### src/rtl/mano_io_ctrl_pkg.sv
// rtl/mano_io_ctrl_pkg.sv - shared widths and FSM encodings for the MANO terminal I/O controller
//
// Purpose: default I/O byte width and FIFO depth, plus the state encodings
//          of the input-side and output-side handshake FSMs.
// Ports:   none (package).

package mano_io_ctrl_pkg;

  localparam int IOW_DEFAULT   = 8;
  localparam int DEPTH_DEFAULT = 4;

  typedef enum logic {
    IN_IDLE  = 1'b0,
    IN_GUARD = 1'b1
  } in_state_e;

  typedef enum logic [1:0] {
    OUT_INIT  = 2'd0,
    OUT_ARMED = 2'd1,
    OUT_GUARD = 2'd2
  } out_state_e;

endpackage

### src/rtl/mano_io_ctrl_io_fifo.sv
// rtl/mano_io_ctrl_io_fifo.sv - show-ahead byte FIFO used on both sides of the I/O controller
//
// Purpose: DEPTH-entry FIFO with head always visible on dout_o.
//          A push while full or a pop while empty is ignored.
// Ports:   clk_i, rst_ni (async active-low)
//          push_i, din_i       write side
//          pop_i, dout_o       read side (dout_o = head)
//          full_o, empty_o     status flags
//          count_o             occupancy, 0..DEPTH

module io_fifo #(
  parameter int DEPTH = 4,
  parameter int IOW   = 8
) (
  input  logic                     clk_i,
  input  logic                     rst_ni,
  input  logic                     push_i,
  input  logic                     pop_i,
  input  logic [IOW-1:0]           din_i,
  output logic [IOW-1:0]           dout_o,
  output logic                     full_o,
  output logic                     empty_o,
  output logic [$clog2(DEPTH):0]   count_o
);

  localparam int PTR_W = $clog2(DEPTH);
  localparam int CNT_W = PTR_W + 1;

  logic [IOW-1:0]   mem_q [DEPTH];
  logic [PTR_W-1:0] wr_ptr_q, wr_ptr_d;
  logic [PTR_W-1:0] rd_ptr_q, rd_ptr_d;
  logic [CNT_W-1:0] count_q, count_d;
  logic             do_push, do_pop;

  assign full_o  = (count_q == CNT_W'(DEPTH));
  assign empty_o = (count_q == '0);
  assign dout_o  = mem_q[rd_ptr_q];
  assign count_o = count_q;

  // DEPTH is a power of two, so pointers wrap by plain overflow.
  always_comb begin
    do_push  = push_i && !full_o;
    do_pop   = pop_i && !empty_o;
    wr_ptr_d = do_push ? wr_ptr_q + PTR_W'(1) : wr_ptr_q;
    rd_ptr_d = do_pop  ? rd_ptr_q + PTR_W'(1) : rd_ptr_q;
    count_d  = count_q;
    case ({do_push, do_pop})
      2'b10:   count_d = count_q + CNT_W'(1);
      2'b01:   count_d = count_q - CNT_W'(1);
      default: count_d = count_q;
    endcase
  end

  always_ff @(posedge clk_i or negedge rst_ni) begin
    if (!rst_ni) begin
      wr_ptr_q <= '0;
      rd_ptr_q <= '0;
      count_q  <= '0;
      for (int i = 0; i < DEPTH; i++) mem_q[i] <= '0;
    end else begin
      wr_ptr_q <= wr_ptr_d;
      rd_ptr_q <= rd_ptr_d;
      count_q  <= count_d;
      if (do_push) mem_q[wr_ptr_q] <= din_i;
    end
  end

endmodule

### src/rtl/mano_io_ctrl.sv
// rtl/mano_io_ctrl.sv - MANO terminal I/O controller between INPR/OUTR/FGI/FGO and external byte streams
//
// Purpose: input side buffers rx bytes and loads them into INPR (setting FGI)
//          whenever FGI is clear; output side captures OUTR when the CPU clears
//          FGO, queues it for the tx sink, then sets FGO again.
// Ports:   mclk, mrst (async active-low)
//          rx_data/rx_valid/rx_ready      external producer
//          tx_data/tx_valid/tx_ready      external consumer
//          fgi, fgo, outr                 datapath flags / OUTR
//          inpr_data, inpr_ld, fgi_set    INPR load interface
//          fgo_set                        FGO set strobe
//          in_count, out_count            FIFO occupancies

module mano_io_ctrl
  import mano_io_ctrl_pkg::*;
#(
  parameter int DEPTH = DEPTH_DEFAULT,
  parameter int IOW   = IOW_DEFAULT
) (
  input  logic                   mclk,
  input  logic                   mrst,
  input  logic [IOW-1:0]         rx_data,
  input  logic                   rx_valid,
  output logic                   rx_ready,
  output logic [IOW-1:0]         tx_data,
  output logic                   tx_valid,
  input  logic                   tx_ready,
  input  logic                   fgi,
  input  logic                   fgo,
  input  logic [IOW-1:0]         outr,
  output logic [IOW-1:0]         inpr_data,
  output logic                   inpr_ld,
  output logic                   fgi_set,
  output logic                   fgo_set,
  output logic [$clog2(DEPTH):0] in_count,
  output logic [$clog2(DEPTH):0] out_count
);

  in_state_e  in_state_q, in_state_d;
  out_state_e out_state_q, out_state_d;

  logic in_full, in_empty, in_pop;
  logic out_full, out_empty, out_push;

  assign rx_ready = !in_full;
  assign tx_valid = !out_empty;

  io_fifo #(.DEPTH(DEPTH), .IOW(IOW)) u_in_fifo (
    .clk_i   (mclk),
    .rst_ni  (mrst),
    .push_i  (rx_valid && !in_full),
    .pop_i   (in_pop),
    .din_i   (rx_data),
    .dout_o  (inpr_data),
    .full_o  (in_full),
    .empty_o (in_empty),
    .count_o (in_count)
  );

  io_fifo #(.DEPTH(DEPTH), .IOW(IOW)) u_out_fifo (
    .clk_i   (mclk),
    .rst_ni  (mrst),
    .push_i  (out_push),
    .pop_i   (tx_ready && !out_empty),
    .din_i   (outr),
    .dout_o  (tx_data),
    .full_o  (out_full),
    .empty_o (out_empty),
    .count_o (out_count)
  );

  always_ff @(posedge mclk or negedge mrst) begin
    if (!mrst) begin
      in_state_q  <= IN_IDLE;
      out_state_q <= OUT_INIT;
    end else begin
      in_state_q  <= in_state_d;
      out_state_q <= out_state_d;
    end
  end

  // The guard state gives the datapath one cycle to reflect fgi_set before
  // the flag is looked at again.
  always_comb begin
    in_state_d = in_state_q;
    in_pop     = 1'b0;
    inpr_ld    = 1'b0;
    fgi_set    = 1'b0;
    case (in_state_q)
      IN_IDLE: begin
        if (!fgi && !in_empty) begin
          in_pop     = 1'b1;
          inpr_ld    = 1'b1;
          fgi_set    = 1'b1;
          in_state_d = IN_GUARD;
        end
      end
      IN_GUARD: in_state_d = IN_IDLE;
      default:  in_state_d = IN_IDLE;
    endcase
  end

  // OUT_INIT is the reset state, so its announcement strobe is qualified
  // with mrst to stay quiet while reset is held. A full FIFO leaves FGO
  // clear, which keeps the CPU spinning in its SKO loop.
  always_comb begin
    out_state_d = out_state_q;
    out_push    = 1'b0;
    fgo_set     = 1'b0;
    case (out_state_q)
      OUT_INIT: begin
        if (mrst) begin
          fgo_set     = 1'b1;
          out_state_d = OUT_GUARD;
        end
      end
      OUT_ARMED: begin
        if (!fgo && !out_full) begin
          out_push    = 1'b1;
          fgo_set     = 1'b1;
          out_state_d = OUT_GUARD;
        end
      end
      OUT_GUARD: out_state_d = OUT_ARMED;
      default:   out_state_d = OUT_INIT;
    endcase
  end

endmodule

### config.mk
export PLATFORM = asap7
export DESIGN_NAME = mano_io_ctrl
export DESIGN_NICKNAME = d
export VERILOG_FILES = /design/src/rtl/mano_io_ctrl_pkg.sv /design/src/rtl/mano_io_ctrl_io_fifo.sv /design/src/rtl/mano_io_ctrl.sv
export SDC_FILE = /design/constraint.sdc
export NUM_CORES = 1
export LEC_CHECK = 0
export BUFFER_PORTS_ARGS = -buffer_cell BUFx4_ASAP7_75t_R
export CORE_ASPECT_RATIO = 0.7
export CORE_MARGIN = 3
export CORE_UTILIZATION = 55
export CORNER = BC
export CTS_CLUSTER_DIAMETER = 8
export DETAILED_ROUTE_END_ITERATION = 16
export MAX_ROUTING_LAYER = M5
export PLACE_DENSITY = 0.84
export SLEW_MARGIN = 30
export SYNTH_ARGS = -nofsm -noshare
export SYNTH_HDL_FRONTEND = slang
export SYNTH_SLANG_ARGS = --single-unit
### constraint.sdc
# times in ps, capacitances in fF
create_clock -name mclk -period 250 [get_ports mclk]
set_clock_uncertainty 15 [all_clocks]
set_input_delay 12.5 -clock mclk [delete_from_list [all_inputs] [get_ports mclk]]
set_output_delay 12.5 -clock mclk [all_outputs]
set_load 0.5 [all_outputs]
== After elaboration in Yosys (flattened, before gate mapping) ==
Cells that the tools add are included.
W data, S select, Z words.

* Add/sub/neg operators: 8
* Magnitude comparators: 6
* Eq/ne operators: 10
* Muxes and demuxes: 24
* Bitwise operators: 5
* Reductions and logical operators: 22

{| class="wikitable"
|+ Operator list
! cell !! number
|-
| $bwmux W32 || 2
|-
| $mux W8 || 6
|-
| $bmux W8 S2 || 2
|-
| $demux W8 S2 || 2
|-
| $ge A3 B3 Y1 const B || 4
|-
| $not A2 Y3 || 4
|-
| $pmux W3 S2 || 2
|-
| $logic_and A1 B1 Y1 || 10
|-
| $add A2 B1 Y2 const B || 4
|-
| $add A3 B1 Y3 const B || 2
|-
| $eq A2 B1 Y1 const B || 3
|-
| $eq A2 B2 Y1 const B || 3
|-
| $eq A3 B3 Y1 const B || 2
|-
| $logic_not A1 Y1 || 6
|-
| $logic_not A3 Y1 || 2
|-
| $lt A3 B1 Y1 const B || 2
|-
| $pmux W2 S3 || 1
|-
| $sub A3 B1 Y3 const B || 2
|-
| $mux W1 || 5
|-
| $mux W2 || 2
|-
| $ne A2 B2 Y1 const B || 2
|-
| $pmux W1 S2 || 2
|-
| $reduce_bool A2 Y1 || 2
|-
| $logic_not A2 Y1 || 1
|-
| other kinds (2) || 2
|}

* Register bits: 81
* Output and inout port bits: 27
* Logic and storage cells: 91

== Longest topological paths before layout ==
Gate-level depths: netlist of run 1.

* Depth in word-level cells: 8
* Gate-level depth with buffers: 6
* Depth with buffers taken out: 5

== By module ==
Synthesis of run 1 repeated with hierarchy kept, for this count alone.

* Cells, all modules: 447
* Area, all modules: 64.910 um^2

{| class="wikitable"
|+ By module, submodules not included
! module !! times used !! cells an instance !! area an instance (um^2) !! sequential area each (um^2)
|-
| io_fifo || 2 || 213 || 31.172 || 14.784
|-
| mano_io_ctrl || 1 || 21 || 2.566 || 1.137
|}

== Worst setup path before layout of run 1 ==
No wires, ideal clock.

* Path type: reg2reg
* From: register u_in_fifo.wr_ptr_q[1]
* To: register u_in_fifo.mem_q[28] (netlist bit)
* Setup time: 14.7 ps
* Data arrival time: 163.7 ps
* Slack: 56.7 ps
* Stages on the path, launching flop included: 7
* Period minus slack after synthesis: 193.3 ps
* Cells stage by stage: DFFASRHQNx1 -> AND2x2 -> OA211x2 -> BUFx2 -> BUFx2 -> NAND2x1 -> OA21x2

* Longest elaborated chain between the ends: 6
* Elaborated cells between the ends (all ways): 7

{| class="wikitable"
|+ RTL lines
! what !! RTL line !! RTL
|-
| start: declaration || mano_io_ctrl_io_fifo.sv:30 || <nowiki>logic [PTR_W-1:0] wr_ptr_q, wr_ptr_d;</nowiki>
|-
| start signal: assignment || mano_io_ctrl_io_fifo.sv:61 || <nowiki>wr_ptr_q <= wr_ptr_d;</nowiki>
|-
| $not A2 Y3 (implied by the code) * || mano_io_ctrl_io_fifo.sv:64 || <nowiki>if (do_push) mem_q[wr_ptr_q] <= din_i;</nowiki>
|-
| $ge A3 B3 Y1 (implied by the code) or $lt A3 B1 Y1 (tied branches) || mano_io_ctrl_io_fifo.sv:64 ||
|-
| $logic_and A1 B1 Y1 (implied by the code) || mano_io_ctrl_io_fifo.sv:64 ||
|-
| $mux W8 (implied by the code) || mano_io_ctrl_io_fifo.sv:64 ||
|-
| $demux W8 S2 * || mano_io_ctrl_io_fifo.sv:64 ||
|-
| $bwmux W32 * || mano_io_ctrl_io_fifo.sv:64 ||
|-
| end signal: indexed assignment || mano_io_ctrl_io_fifo.sv:64 ||
|-
| end: declaration || mano_io_ctrl_io_fifo.sv:29 || <nowiki>logic [IOW-1:0] mem_q [DEPTH];</nowiki>
|}

Every way passes the cells marked *; elsewhere a longest branch is shown, timed or not.
A chain may end at the register's enable or synchronous reset.

== Worst setup path after layout of run 1 ==
* From: register u_out_fifo.rd_ptr_q[0]
* To: output tx_data[7]

* Longest elaborated chain between the ends: 4

{| class="wikitable"
|+ RTL lines
! what !! RTL line !! RTL
|-
| start: declaration || mano_io_ctrl_io_fifo.sv:31 || <nowiki>logic [PTR_W-1:0] rd_ptr_q, rd_ptr_d;</nowiki>
|-
| start signal: assignment || mano_io_ctrl_io_fifo.sv:62 || <nowiki>rd_ptr_q <= rd_ptr_d;</nowiki>
|-
| $not A2 Y3 (implied by the code) || mano_io_ctrl_io_fifo.sv:37 || <nowiki>assign dout_o = mem_q[rd_ptr_q];</nowiki>
|-
| $bmux W8 S2 || mano_io_ctrl_io_fifo.sv:37 ||
|-
| $mux W8 (implied by the code) (2 in a row) || mano_io_ctrl_io_fifo.sv:37 ||
|-
| end: declaration || mano_io_ctrl.sv:25 || <nowiki>output logic [IOW-1:0] tx_data,</nowiki>
|}

Every way passes these cells. The select of a mux whose other input is x is not followed.

==> impl_metrics.ini, run 1 <==
[run_status]
status = complete, no violations

[clock_tree]
cts_buffer_depth = 2
path_clk_slew_ps = 18
cts_tree = done
root_buffer = BUFx4
cts_resized = 0
clock-sinks = 81
cts-buffers-inserted = 9
h-tree-depth = 3
clock_latency_ps = 47

[timing]
fin_crit_sh_pct = 95.4
tightest_slew_ps = 114
tns_ps = 0
min_period_ps = 238
setup_violations = 0
finalMaxSlewViolations = 0
relSlewSlack_pct = 64.2
finalHoldViolCount = 0
rsz0062_at_grt = false
setup_ws_ps = 11.5
fmax_ghz = 4.19

[critical_path]
cp_slowest_cell = DFFASRHQNx1
reg2reg_to = u_out_fifo.mem_q[15]$_DFFE_PN0P_
critPathBufInv = 3
reg2reg_slack_ps = 28
cp-start-kind = register
critPathKind = reg -> out
path_cells = BUFx3 > INVx1 > OA211x2 > AO21x1 > BUFx4
arrival_ps = 211
crit_path_start = u_out_fifo.rd_ptr_q[0]$_DFFE_PN0P_
cpPeakStageDelay_ps = 41
cp_max_fo = 10
crit_path_end_kind = output port
r2r-start = u_out_fifo.count_o[2]$_DFFE_PN0P_
cp_top_family = buffers and inverters
r2r_cells = 6
cp.required_ps = 223

[route]
wl_m4_um = 199
vias_per_cell = 6.81
drc = 0
wl_m2_um = 453
first_iter_violations = 151
ant_nets = 0
wl_per_cell_um = 1.99
m3WireLength_um = 718
vias = 4854
routed_wl_um = 1420
first_pass_iters = 4

[floorplanning]
die_h_um = 14.9
start_util_pct = 57.2
fp-row-count = 32
io_pins = 49
fp.dieArea_um2 = 280
core_area_um2 = 110
floorplan.die.width_um = 18.8

[logic_synthesis]
synthTopCellsByArea = DFFASRHQNx1 (49%), AO21x1 (11%), INVx1 (4.5%)
yosys_register_bits = 81
yosysSeqAreaShare_pct = 48.9
yosys.area.top_type_share_pct = 48.9
yosysUniqueCellTypes = 29
synthCells = 449
synth_top_area_cell = DFFASRHQNx1
synthFlopType = DFFASRHQNx1
synthArstFlopShare_pct = 100
mappedNetlistArea_um2 = 62.7
synth_warnings = 1
syn_area_per_cell_um2 = 0.140
synth_commonest_cells = AO21x1 (81), DFFASRHQNx1 (81), INVx1 (64), AND3x1 (30), NAND2x1 (30)

[global_routing]
overflow = 0
track_usage_pct = 8.09
grt_max_degree = 48
grt_pass1_wl_um = 2270
grt_pass1_vias = 4397

[place]
place_hpwl_um = 975
post_dp_cell_area_um2 = 72.1
port_buffers = 48
place_congestion = 0.623
dp_slack_ps = 33.7
placedCellCount = 626

[final_layout]
area_growth_pct = 26.7
drive_above_1_share_pct = 33.4
fin_nets = 666
fin_cells = 713
final_cell_area_um2 = 79.5
fillers = 520
diodes = 0

[worst_hold_path]
hp-class = in -> async

[flow_run]
drv_cap = 0

[pwr]
p_leak_nw = 38.5
peakVddDrop_v = 0.00845
power_density_mw_per_mm2 = 37400
==> worst max path at each step <==
stage                                             to  slack (ps)  depth (start not counted)
finish                                    tx_data[7]          12                          5
global route                              tx_data[1]           5                          5
CTS                                     inpr_data[6]           8                          5
detailed placement  u_out_fifo.mem_q[24]$_DFFE_PN0P_          34                          5
global placement    u_out_fifo.mem_q[29]$_DFFE_PN0P_          39                          5
floorplan            u_in_fifo.mem_q[28]$_DFFE_PN0P_          57                          6
==> final cells by class <==
type | instances | area, µm² | share of cell area (%)
clock inverters | 2 | 0.175 | 0.220
well taps | 64 | 1.87 | 2.35
repair buffers | 132 | 11.4 | 14.4
flip-flops and latches | 81 | 30.7 | 38.6
multi-input cells | 273 | 26.9 | 33.8
clock buffers | 14 | 1.97 | 2.48
tie cells | 81 | 3.54 | 4.46
inverters | 66 | 2.92 | 3.67
==> repair_timing <==
item                                    4_1_cts  5_1_grt
hold endpoints to repair                    108        0
setup buffers                                 0        3
endpoints found under the setup margin        0        4
hold buffers                                 68        0
==> report_power, final <==
part           leakage, nW  internal (mW)  switching (mW)
clock                 1.80          0.207           0.171
sequential            9.32          0.817           0.188
combinational         27.4          0.894           0.696
==> kinds of logic after synthesis <==
group / after synthesis / synth area share [%]
other: 1 / 0.0697
buffers and inverters: 94 / 8.11
xor gates and xnor gates: 12 / 3.09
AOI/OAI and AO/OA: 136 / 21.4
and+or+nand+nor: 125 / 18.4
DFF: 81 / 48.9
==> cell usage in the layout, fill, tap and decap left out, types with 3 or more instances in the layout <==
cell / n
TIEHIx1: 81
BUFx6f: 3
AND4x1: 9
BUFx2: 68
INVx1: 64
OR3x1: 3
BUFx12: 3
NAND2x1: 30
NOR2x1: 27
OR2x2: 5
AND3x1: 30
AOI21x1: 9
AND2x2: 5
OA211x2: 22
BUFx3: 13
OR4x1: 11
XNOR2x2: 11
AO21x1: 81
OA21x2: 20
DFFASRHQNx1: 81
BUFx4: 57
==> stage by stage <==
stage | hold slack [ps] | total power, mW | util (%)
after floorplan | -19.4 | 2.13 | -
after global placement | 11.6 | 2.48 | 65.8
after detailed placement | 11.5 | 2.51 | 65.8
after CTS | 0.735 | 2.96 | 72.3
after global routing | 0.256 | 3.08 | 72.5
final | 0.592 | 2.97 | 72.5
==> layer usage <==
metal  part of all wire [%]  track usage (%)
M6                        0                -
M5                      3.4             1.77
M7                        0                -
M4                       14             1.93
M3                       51             12.5
M2                       32             13.9
==> state kept, by name, indices dropped and copies added (netlist names), 2 cells and up <==
signal,count
u_out_fifo.rd_ptr_q,2
u_in_fifo.wr_ptr_q,2
u_in_fifo.rd_ptr_q,2
u_out_fifo.mem_q,32
out_state_q,2
u_in_fifo.mem_q,32
u_out_fifo.count_o,3
u_in_fifo.count_o,3
u_out_fifo.wr_ptr_q,2
==> worst reg2reg max path: stages, from the launching register on <==
cell and delay [ps]:
DFFASRHQNx1 55, INVx2 18, AOI211x1 44, BUFx6f 34, AOI21x1 17, AO21x1 14
BUFx2 13
(Power assumes the default switching activity.)
==> inputs of run 2 (changes only) <==
--- a/config.mk
+++ b/config.mk
@@ -5,6 +5,7 @@
 export SDC_FILE = /design/constraint.sdc
 export NUM_CORES = 1
 export LEC_CHECK = 0
+export ABC_AREA = 1
 export BUFFER_PORTS_ARGS = -buffer_cell BUFx4_ASAP7_75t_R
 export CORE_ASPECT_RATIO = 0.7
 export CORE_MARGIN = 3
@@ -14,7 +15,6 @@
 export DETAILED_ROUTE_END_ITERATION = 16
 export MAX_ROUTING_LAYER = M5
 export PLACE_DENSITY = 0.84
-export SLEW_MARGIN = 30
 export SYNTH_ARGS = -nofsm -noshare
 export SYNTH_HDL_FRONTEND = slang
 export SYNTH_SLANG_ARGS = --single-unit
==> run 2 against run 1 <==
- setup slack better by 1.4 ps
- clock power is 9.0% lower
- flip-flop and latch count stayed put
- sequential power is 7% higher
- critical path depth stayed put
- total power is 2.3% lower
- die area is 1.2% lower
- hold slack worse by 0.18 ps
- combinational power is 6% lower
- sequential share of layout area is 0.18 points higher
- critical endpoint is now inpr_data[4]
- largest cell class unchanged
- largest power group unchanged
==> impl_metrics.ini, run 2 <==
[logic_synthesis]
synth-simple-area-share_pct = 15.7
yosys.area.top_type_share_pct = 49.9
synth_comb_area_leader = compound AO/OA/AOI/OAI gates
yosysSeqAreaShare_pct = 49.9
synth_xor_area_share_pct = 2.87
synthArstFlopShare_pct = 100
synth_compound_area_share_pct = 25.8
synthAdderAreaFrac_pct = 0
yosysUniqueCellTypes = 22
mappedNetlistArea_um2 = 61.5
synth_top_area_cell = DFFASRHQNx1
synthCells = 409
synthFlopType = DFFASRHQNx1
synth_warnings = 1
syn_area_per_cell_um2 = 0.150
synthTopCellsByArea = DFFASRHQNx1 (50%), AO21x1 (12%), NAND2x1 (11%)
yosysMostFrequentCell = AO21x1
yosys_register_bits = 81
synth_commonest_cells = AO21x1 (85), DFFASRHQNx1 (81), NAND2x1 (78), OAI21x1 (55), INVx1 (29)

[timing]
min_period_ps = 237
rsz0062_at_grt = false
fin_crit_sh_pct = 94.8
setup_ws_ps = 13.0
setup_violations = 0
finalHoldViolCount = 0
finalMaxSlewViolations = 0
relSlewSlack_pct = 50.0
fmax_ghz = 4.22
tightest_slew_ps = 160
tns_ps = 0

[final_layout]
top_regs = u_in_fifo.mem_q: 32 flops, u_out_fifo.mem_q: 32 flops
fillers = 501
final_common_cell = AO21x1
fin_nets = 645
area_growth_pct = 28.6
layout_common_cells = AO21x1 (85), DFFASRHQNx1 (81), TIEHIx1 (81)
diodes = 0
final_cell_area_um2 = 79.1
drive_above_1_share_pct = 31.5
fin_cells = 690

[floorplanning]
core_area_um2 = 105
io_pins = 49
floorplan.die.width_um = 18.6
die_h_um = 14.9
start_util_pct = 58.4
fp-row-count = 31
fp.dieArea_um2 = 277

[global_routing]
track_usage_pct = 7.24
grt_pass1_wl_um = 2040
grt_max_degree = 45
grt_pass1_vias = 4114
overflow = 0

[critical_path]
reg2reg_to = u_out_fifo.mem_q[28]$_DFFE_PN0P_
cp-start-kind = register
crit_path_end_kind = output port
arrival_ps = 210
cp_slowest_cell = DFFASRHQNx1
cp.required_ps = 223
critPathKind = reg -> out
r2r-start = u_out_fifo.count_o[1]$_DFFE_PN0P_
cp_max_fo = 17
cp_num_cells = 5
reg2reg_slack_ps = 14
cp_common_cell = AO21x1
cp_top_family = buffers and inverters
cpPeakStageDelay_ps = 45
r2r_cells = 8
critPathBufInv = 2
path_cells = INVx1 > AO21x1 > AO21x1 > NAND2x1 > BUFx4

[worst_hold_path]
hp-class = in -> async

[pwr]
p_leak_nw = 38.8
peakVddDrop_v = 0.00806
total_power_mw = 2.90
power_density_mw_per_mm2 = 36700

[clock_tree]
cts-buffers-inserted = 9
path_clk_slew_ps = 17
root_buffer = BUFx4
clock_latency_ps = 48
cts_tree = done
cts_buffer_depth = 2
clock-sinks = 81
h-tree-depth = 3

[route]
vias_per_cell = 6.39
ant_nets = 0
vias = 4411
drc = 0
wl_per_cell_um = 1.80
first_pass_iters = 4
first_iter_violations = 101
routed_wl_um = 1250

[flow_run]
drv_cap = 0

[place]
place_congestion = 0.582
place_hpwl_um = 859
dp_slack_ps = 21.7
port_buffers = 48
post_dp_cell_area_um2 = 70.8
placedCellCount = 591

[run_status]
status = complete, no violations
[run 2: cell count changes after synthesis, sizes merged, moves of 9 or more]
cell   delta
OAI21    +54
NAND2    +49
INV      -34
AND3     -27
OA211    -22
XNOR2    -12
OR4      -11
XOR2     +11
NOR2     -10
AND4      -9
[run 2: worst min-delay path: stages]
cell	delay, ps
BUFx2	10
BUFx2	11
BUFx4	18
BUFx3	36
[run 2: through the flow]
step	util (%)	hold WS [ps]
global placement	67.3	14.9
global route	75.1	2.61
floorplan	-	-19.4
CTS	74.3	2.52
finish	75.1	0.411
detailed placement	67.3	15.3
[run 2: logic make-up (layout without fill, tap and decap cells)]
group,Yosys count,after routing
simple gates,105,105
xor+xnor,11,11
buf+inv,52,191
flops,81,81
other cells,1,81
compound gates,159,159
[run 2: area by class of cell]
cell class / instances / area [µm²] / share of cell area, %
sequential: 81 / 30.7 / 38.8
multi-input combinational: 275 / 27.4 / 34.6
timing repair buffer: 143 / 12.3 / 15.5
tie: 81 / 3.54 / 4.48
clock buffer: 15 / 1.87 / 2.36
tap: 62 / 1.81 / 2.28
inverter: 32 / 1.44 / 1.82
clock inverter: 1 / 0.0729 / 0.0921
[run 2: what timing repair did]
| item | in CTS | in global routing |
|---|---|---|
| setup buffers | 0 | 8 |
| hold buffers | 75 | 0 |
| setup endpoints to repair | 0 | 2 |
| gates resized for setup | 0 | 1 |
| endpoints found under the hold margin | 121 | 0 |
[run 2: power by group]
group | leakage [nW] | internal, mW | switching (mW)
registers | 9.65 | 0.867 | 0.200
clock network | 1.54 | 0.182 | 0.162
logic | 27.7 | 0.813 | 0.681
total | 38.8 | 1.86 | 1.04
[run 2: worst max path at each step]
| stage | start | to | slack (ps) |
|---|---|---|---|
| CTS | u_in_fifo.count_o[0]$_DFFE_PN0P_ | u_in_fifo.mem_q[20]$_DFFE_PN0P_ | 11 |
| finish | u_in_fifo.rd_ptr_q[1]$_DFFE_PN0P_ | inpr_data[4] | 13 |
| global placement | u_out_fifo.count_o[1]$_DFFE_PN0P_ | u_out_fifo.mem_q[22]$_DFFE_PN0P_ | 25 |
| global route | u_in_fifo.rd_ptr_q[1]$_DFFE_PN0P_ | inpr_data[5] | 2 |
| floorplan | u_out_fifo.count_o[0]$_DFFE_PN0P_ | u_out_fifo.mem_q[30]$_DFFE_PN0P_ | 34 |
| detailed placement | u_out_fifo.count_o[1]$_DFFE_PN0P_ | u_out_fifo.mem_q[20]$_DFFE_PN0P_ | 22 |
[run 2: metal layers]
layer,wire [µm],track usage (%)
M2,445,12.6
M3,601,10.7
M4,151,2.23
M5,47,1.62
M6,0,-
M7,0,-
==> inputs of run 3 (changes only) <==
--- a/config.mk
+++ b/config.mk
@@ -6,9 +6,10 @@
 export NUM_CORES = 1
 export LEC_CHECK = 0
 export ABC_AREA = 1
+export ABC_CLOCK_PERIOD_IN_PS = 250
 export BUFFER_PORTS_ARGS = -buffer_cell BUFx4_ASAP7_75t_R
 export CORE_ASPECT_RATIO = 0.7
-export CORE_MARGIN = 3
+export CORE_MARGIN = 1.2
 export CORE_UTILIZATION = 55
 export CORNER = BC
 export CTS_CLUSTER_DIAMETER = 8
==> run 3 against run 2 <==
- via count decreased by 0.36%
- final area is 0.76% lower
- sequential share of layout area is 0.30 points higher
- critical endpoint is now u_out_fifo.mem_q[16]$_DFFE_PN0P_
- die area decreased by 39%
- hold slack better by 3.4 ps
- sequential power hardly changed
- critical path depth increased by 3
- wire length down 4.7%
- critical path type is now reg -> reg
- total power is 0.41% higher
- highest routed layer unchanged
- setup slack worse by 3.1 ps
==> impl_metrics.ini, run 3 (synthesis gave the netlist of run 2 again) <==
[run_status]
status = complete, no violations

[critical_path]
cp_slowest_cell = DFFASRHQNx1
cp_top_family = simple AND/OR/NAND/NOR gates
cp-start-kind = register
critPathBufInv = 1
reg2reg_slack_ps = 10
critPathKind = reg -> reg
path_cells = NAND2x2 > OAI21x1 > NOR2x2 > NAND2x2 > NOR2x2 > NAND2x1 > BUFx2 > OAI21x1
cp.required_ps = 276
reg2reg_to = u_out_fifo.mem_q[16]$_DFFE_PN0P_
r2r_cells = 8
arrival_ps = 266
crit_path_end_kind = register
r2r-start = u_out_fifo.count_o[1]$_DFFE_PN0P_
cpPeakStageDelay_ps = 59
cp_max_fo = 16

[route]
drc = 0
vias_per_cell = 6.43
vias = 4395
ant_nets = 0
first_pass_iters = 4
wl_per_cell_um = 1.73
first_iter_violations = 159
routed_wl_um = 1190

[timing]
fmax_ghz = 4.16
tns_ps = 0
finalMaxSlewViolations = 0
tightest_slew_ps = 153
fin_crit_sh_pct = 96.1
rsz0062_at_grt = false
min_period_ps = 240
finalHoldViolCount = 0
setup_ws_ps = 9.82
relSlewSlack_pct = 52.3
setup_violations = 0

[floorplanning]
start_util_pct = 56.6
io_pins = 49
core_area_um2 = 109
fp.dieArea_um2 = 169
floorplan.die.width_um = 15.0
fp-row-count = 32
die_h_um = 11.3

[final_layout]
fin_cells = 684
area_growth_pct = 27.6
multi_input_area_um2 = 27.3
layout_common_cells = AO21x1 (85), DFFASRHQNx1 (81), TIEHIx1 (81)
top_regs = u_in_fifo.mem_q: 32 flops, u_out_fifo.mem_q: 32 flops
final_common_cell = AO21x1
fin_nets = 637
ff_latch_area_um2 = 30.7
diodes = 0
drive_above_1_share_pct = 30.5
fillers = 557

[clock_tree]
clock-sinks = 81
clock_latency_ps = 48
path_clk_slew_ps = 18
cts_tree = done
root_buffer = BUFx4
cts-buffers-inserted = 9
h-tree-depth = 3
cts_buffer_depth = 2
cts_resized = 0

[pwr]
total_power_mw = 2.92
peakVddDrop_v = 0.00828
power_density_mw_per_mm2 = 37100
p_leak_nw = 38.1

[global_routing]
grt_max_degree = 66
track_usage_pct = 11.9
grt_pass1_vias = 4313
overflow = 0
grt_pass1_wl_um = 2010

[worst_hold_path]
hold_depth = 6
holdCritStartpoint = fgi
min_to = in_state_q$_DFF_PN0_
hp-class = in -> reg

[place]
place_congestion = 0.609
place_hpwl_um = 810
port_buffers = 48
dp_slack_ps = 23.2
placedCellCount = 592

[flow_run]
drv_cap = 0
-- run 3: cell types whose count changed in the layout (fill, tap and decap cells not counted) --
cell	previous run	this run
BUFx12	0	3
BUFx2	76	78
BUFx3	17	9
BUFx6f	3	2
BUFx8	5	2
INVx3	1	0
NAND2x1	77	78
NAND2x2	3	2
-- run 3: report_power, final --
part	internal [mW]	switching, mW
sequential	0.867	0.211
combinational	0.800	0.664
clock	0.212	0.163
-- run 3: worst max path at each step --
stage                                  endpoint  slack, ps  cells past startpoint                              start
3_5_place_dp   u_out_fifo.mem_q[18]$_DFFE_PN0P_         23                      7  u_out_fifo.count_o[1]$_DFFE_PN0P_
2_1_floorplan  u_out_fifo.mem_q[30]$_DFFE_PN0P_         34                      8  u_out_fifo.count_o[0]$_DFFE_PN0P_
3_3_place_gp   u_out_fifo.mem_q[22]$_DFFE_PN0P_         30                      7  u_out_fifo.count_o[1]$_DFFE_PN0P_
5_1_grt        u_out_fifo.mem_q[16]$_DFFE_PN0P_          4                      8  u_out_fifo.count_o[1]$_DFFE_PN0P_
6_report       u_out_fifo.mem_q[16]$_DFFE_PN0P_         10                      8  u_out_fifo.count_o[1]$_DFFE_PN0P_
4_1_cts        u_out_fifo.mem_q[16]$_DFFE_PN0P_         13                      8  u_out_fifo.count_o[0]$_DFFE_PN0P_
-- run 3: tightest hold or removal path, stage by stage --
cell     delay, ps
BUFx2           10
BUFx4           16
BUFx2           12
NOR2x1           8
OAI21x1         11
INVx2            9
-- run 3: final cells by class --
| cell class | count | area share, % |
|---|---|---|
| sequential | 81 | 39.1 |
| timing repair buffer | 135 | 14.7 |
| multi-input combinational | 275 | 34.8 |
| tie | 81 | 4.51 |
| tap | 64 | 2.38 |
| clock buffer | 16 | 2.69 |
| inverter | 32 | 1.84 |
-- run 3: layer usage --
| metal | global-route usage (%) | wire length (µm) |
|---|---|---|
| M5 | 2.11 | 32 |
| M6 | - | 0 |
| M7 | - | 0 |
| M3 | 18.5 | 596 |
| M2 | 20.8 | 442 |
| M4 | 3.03 | 113 |
-- run 3: through the flow --
stage                     instance area (µm²)  hold WS [ps]  util [%]
after global placement                   70.9          5.83      65.2
after global routing                     78.5          1.84      72.2
after detailed placement                 70.9          5.98      65.2
after floorplan                          65.0         -19.4         -
final                                    78.5          3.78      72.2
after CTS                                78.5          2.52      72.2
-- run 3: repair_timing --
| action | CTS | global route |
|---|---|---|
| endpoints found under the hold margin | 93 | 0 |
| hold buffers | 76 | 0 |
| setup buffers | 0 | 0 |
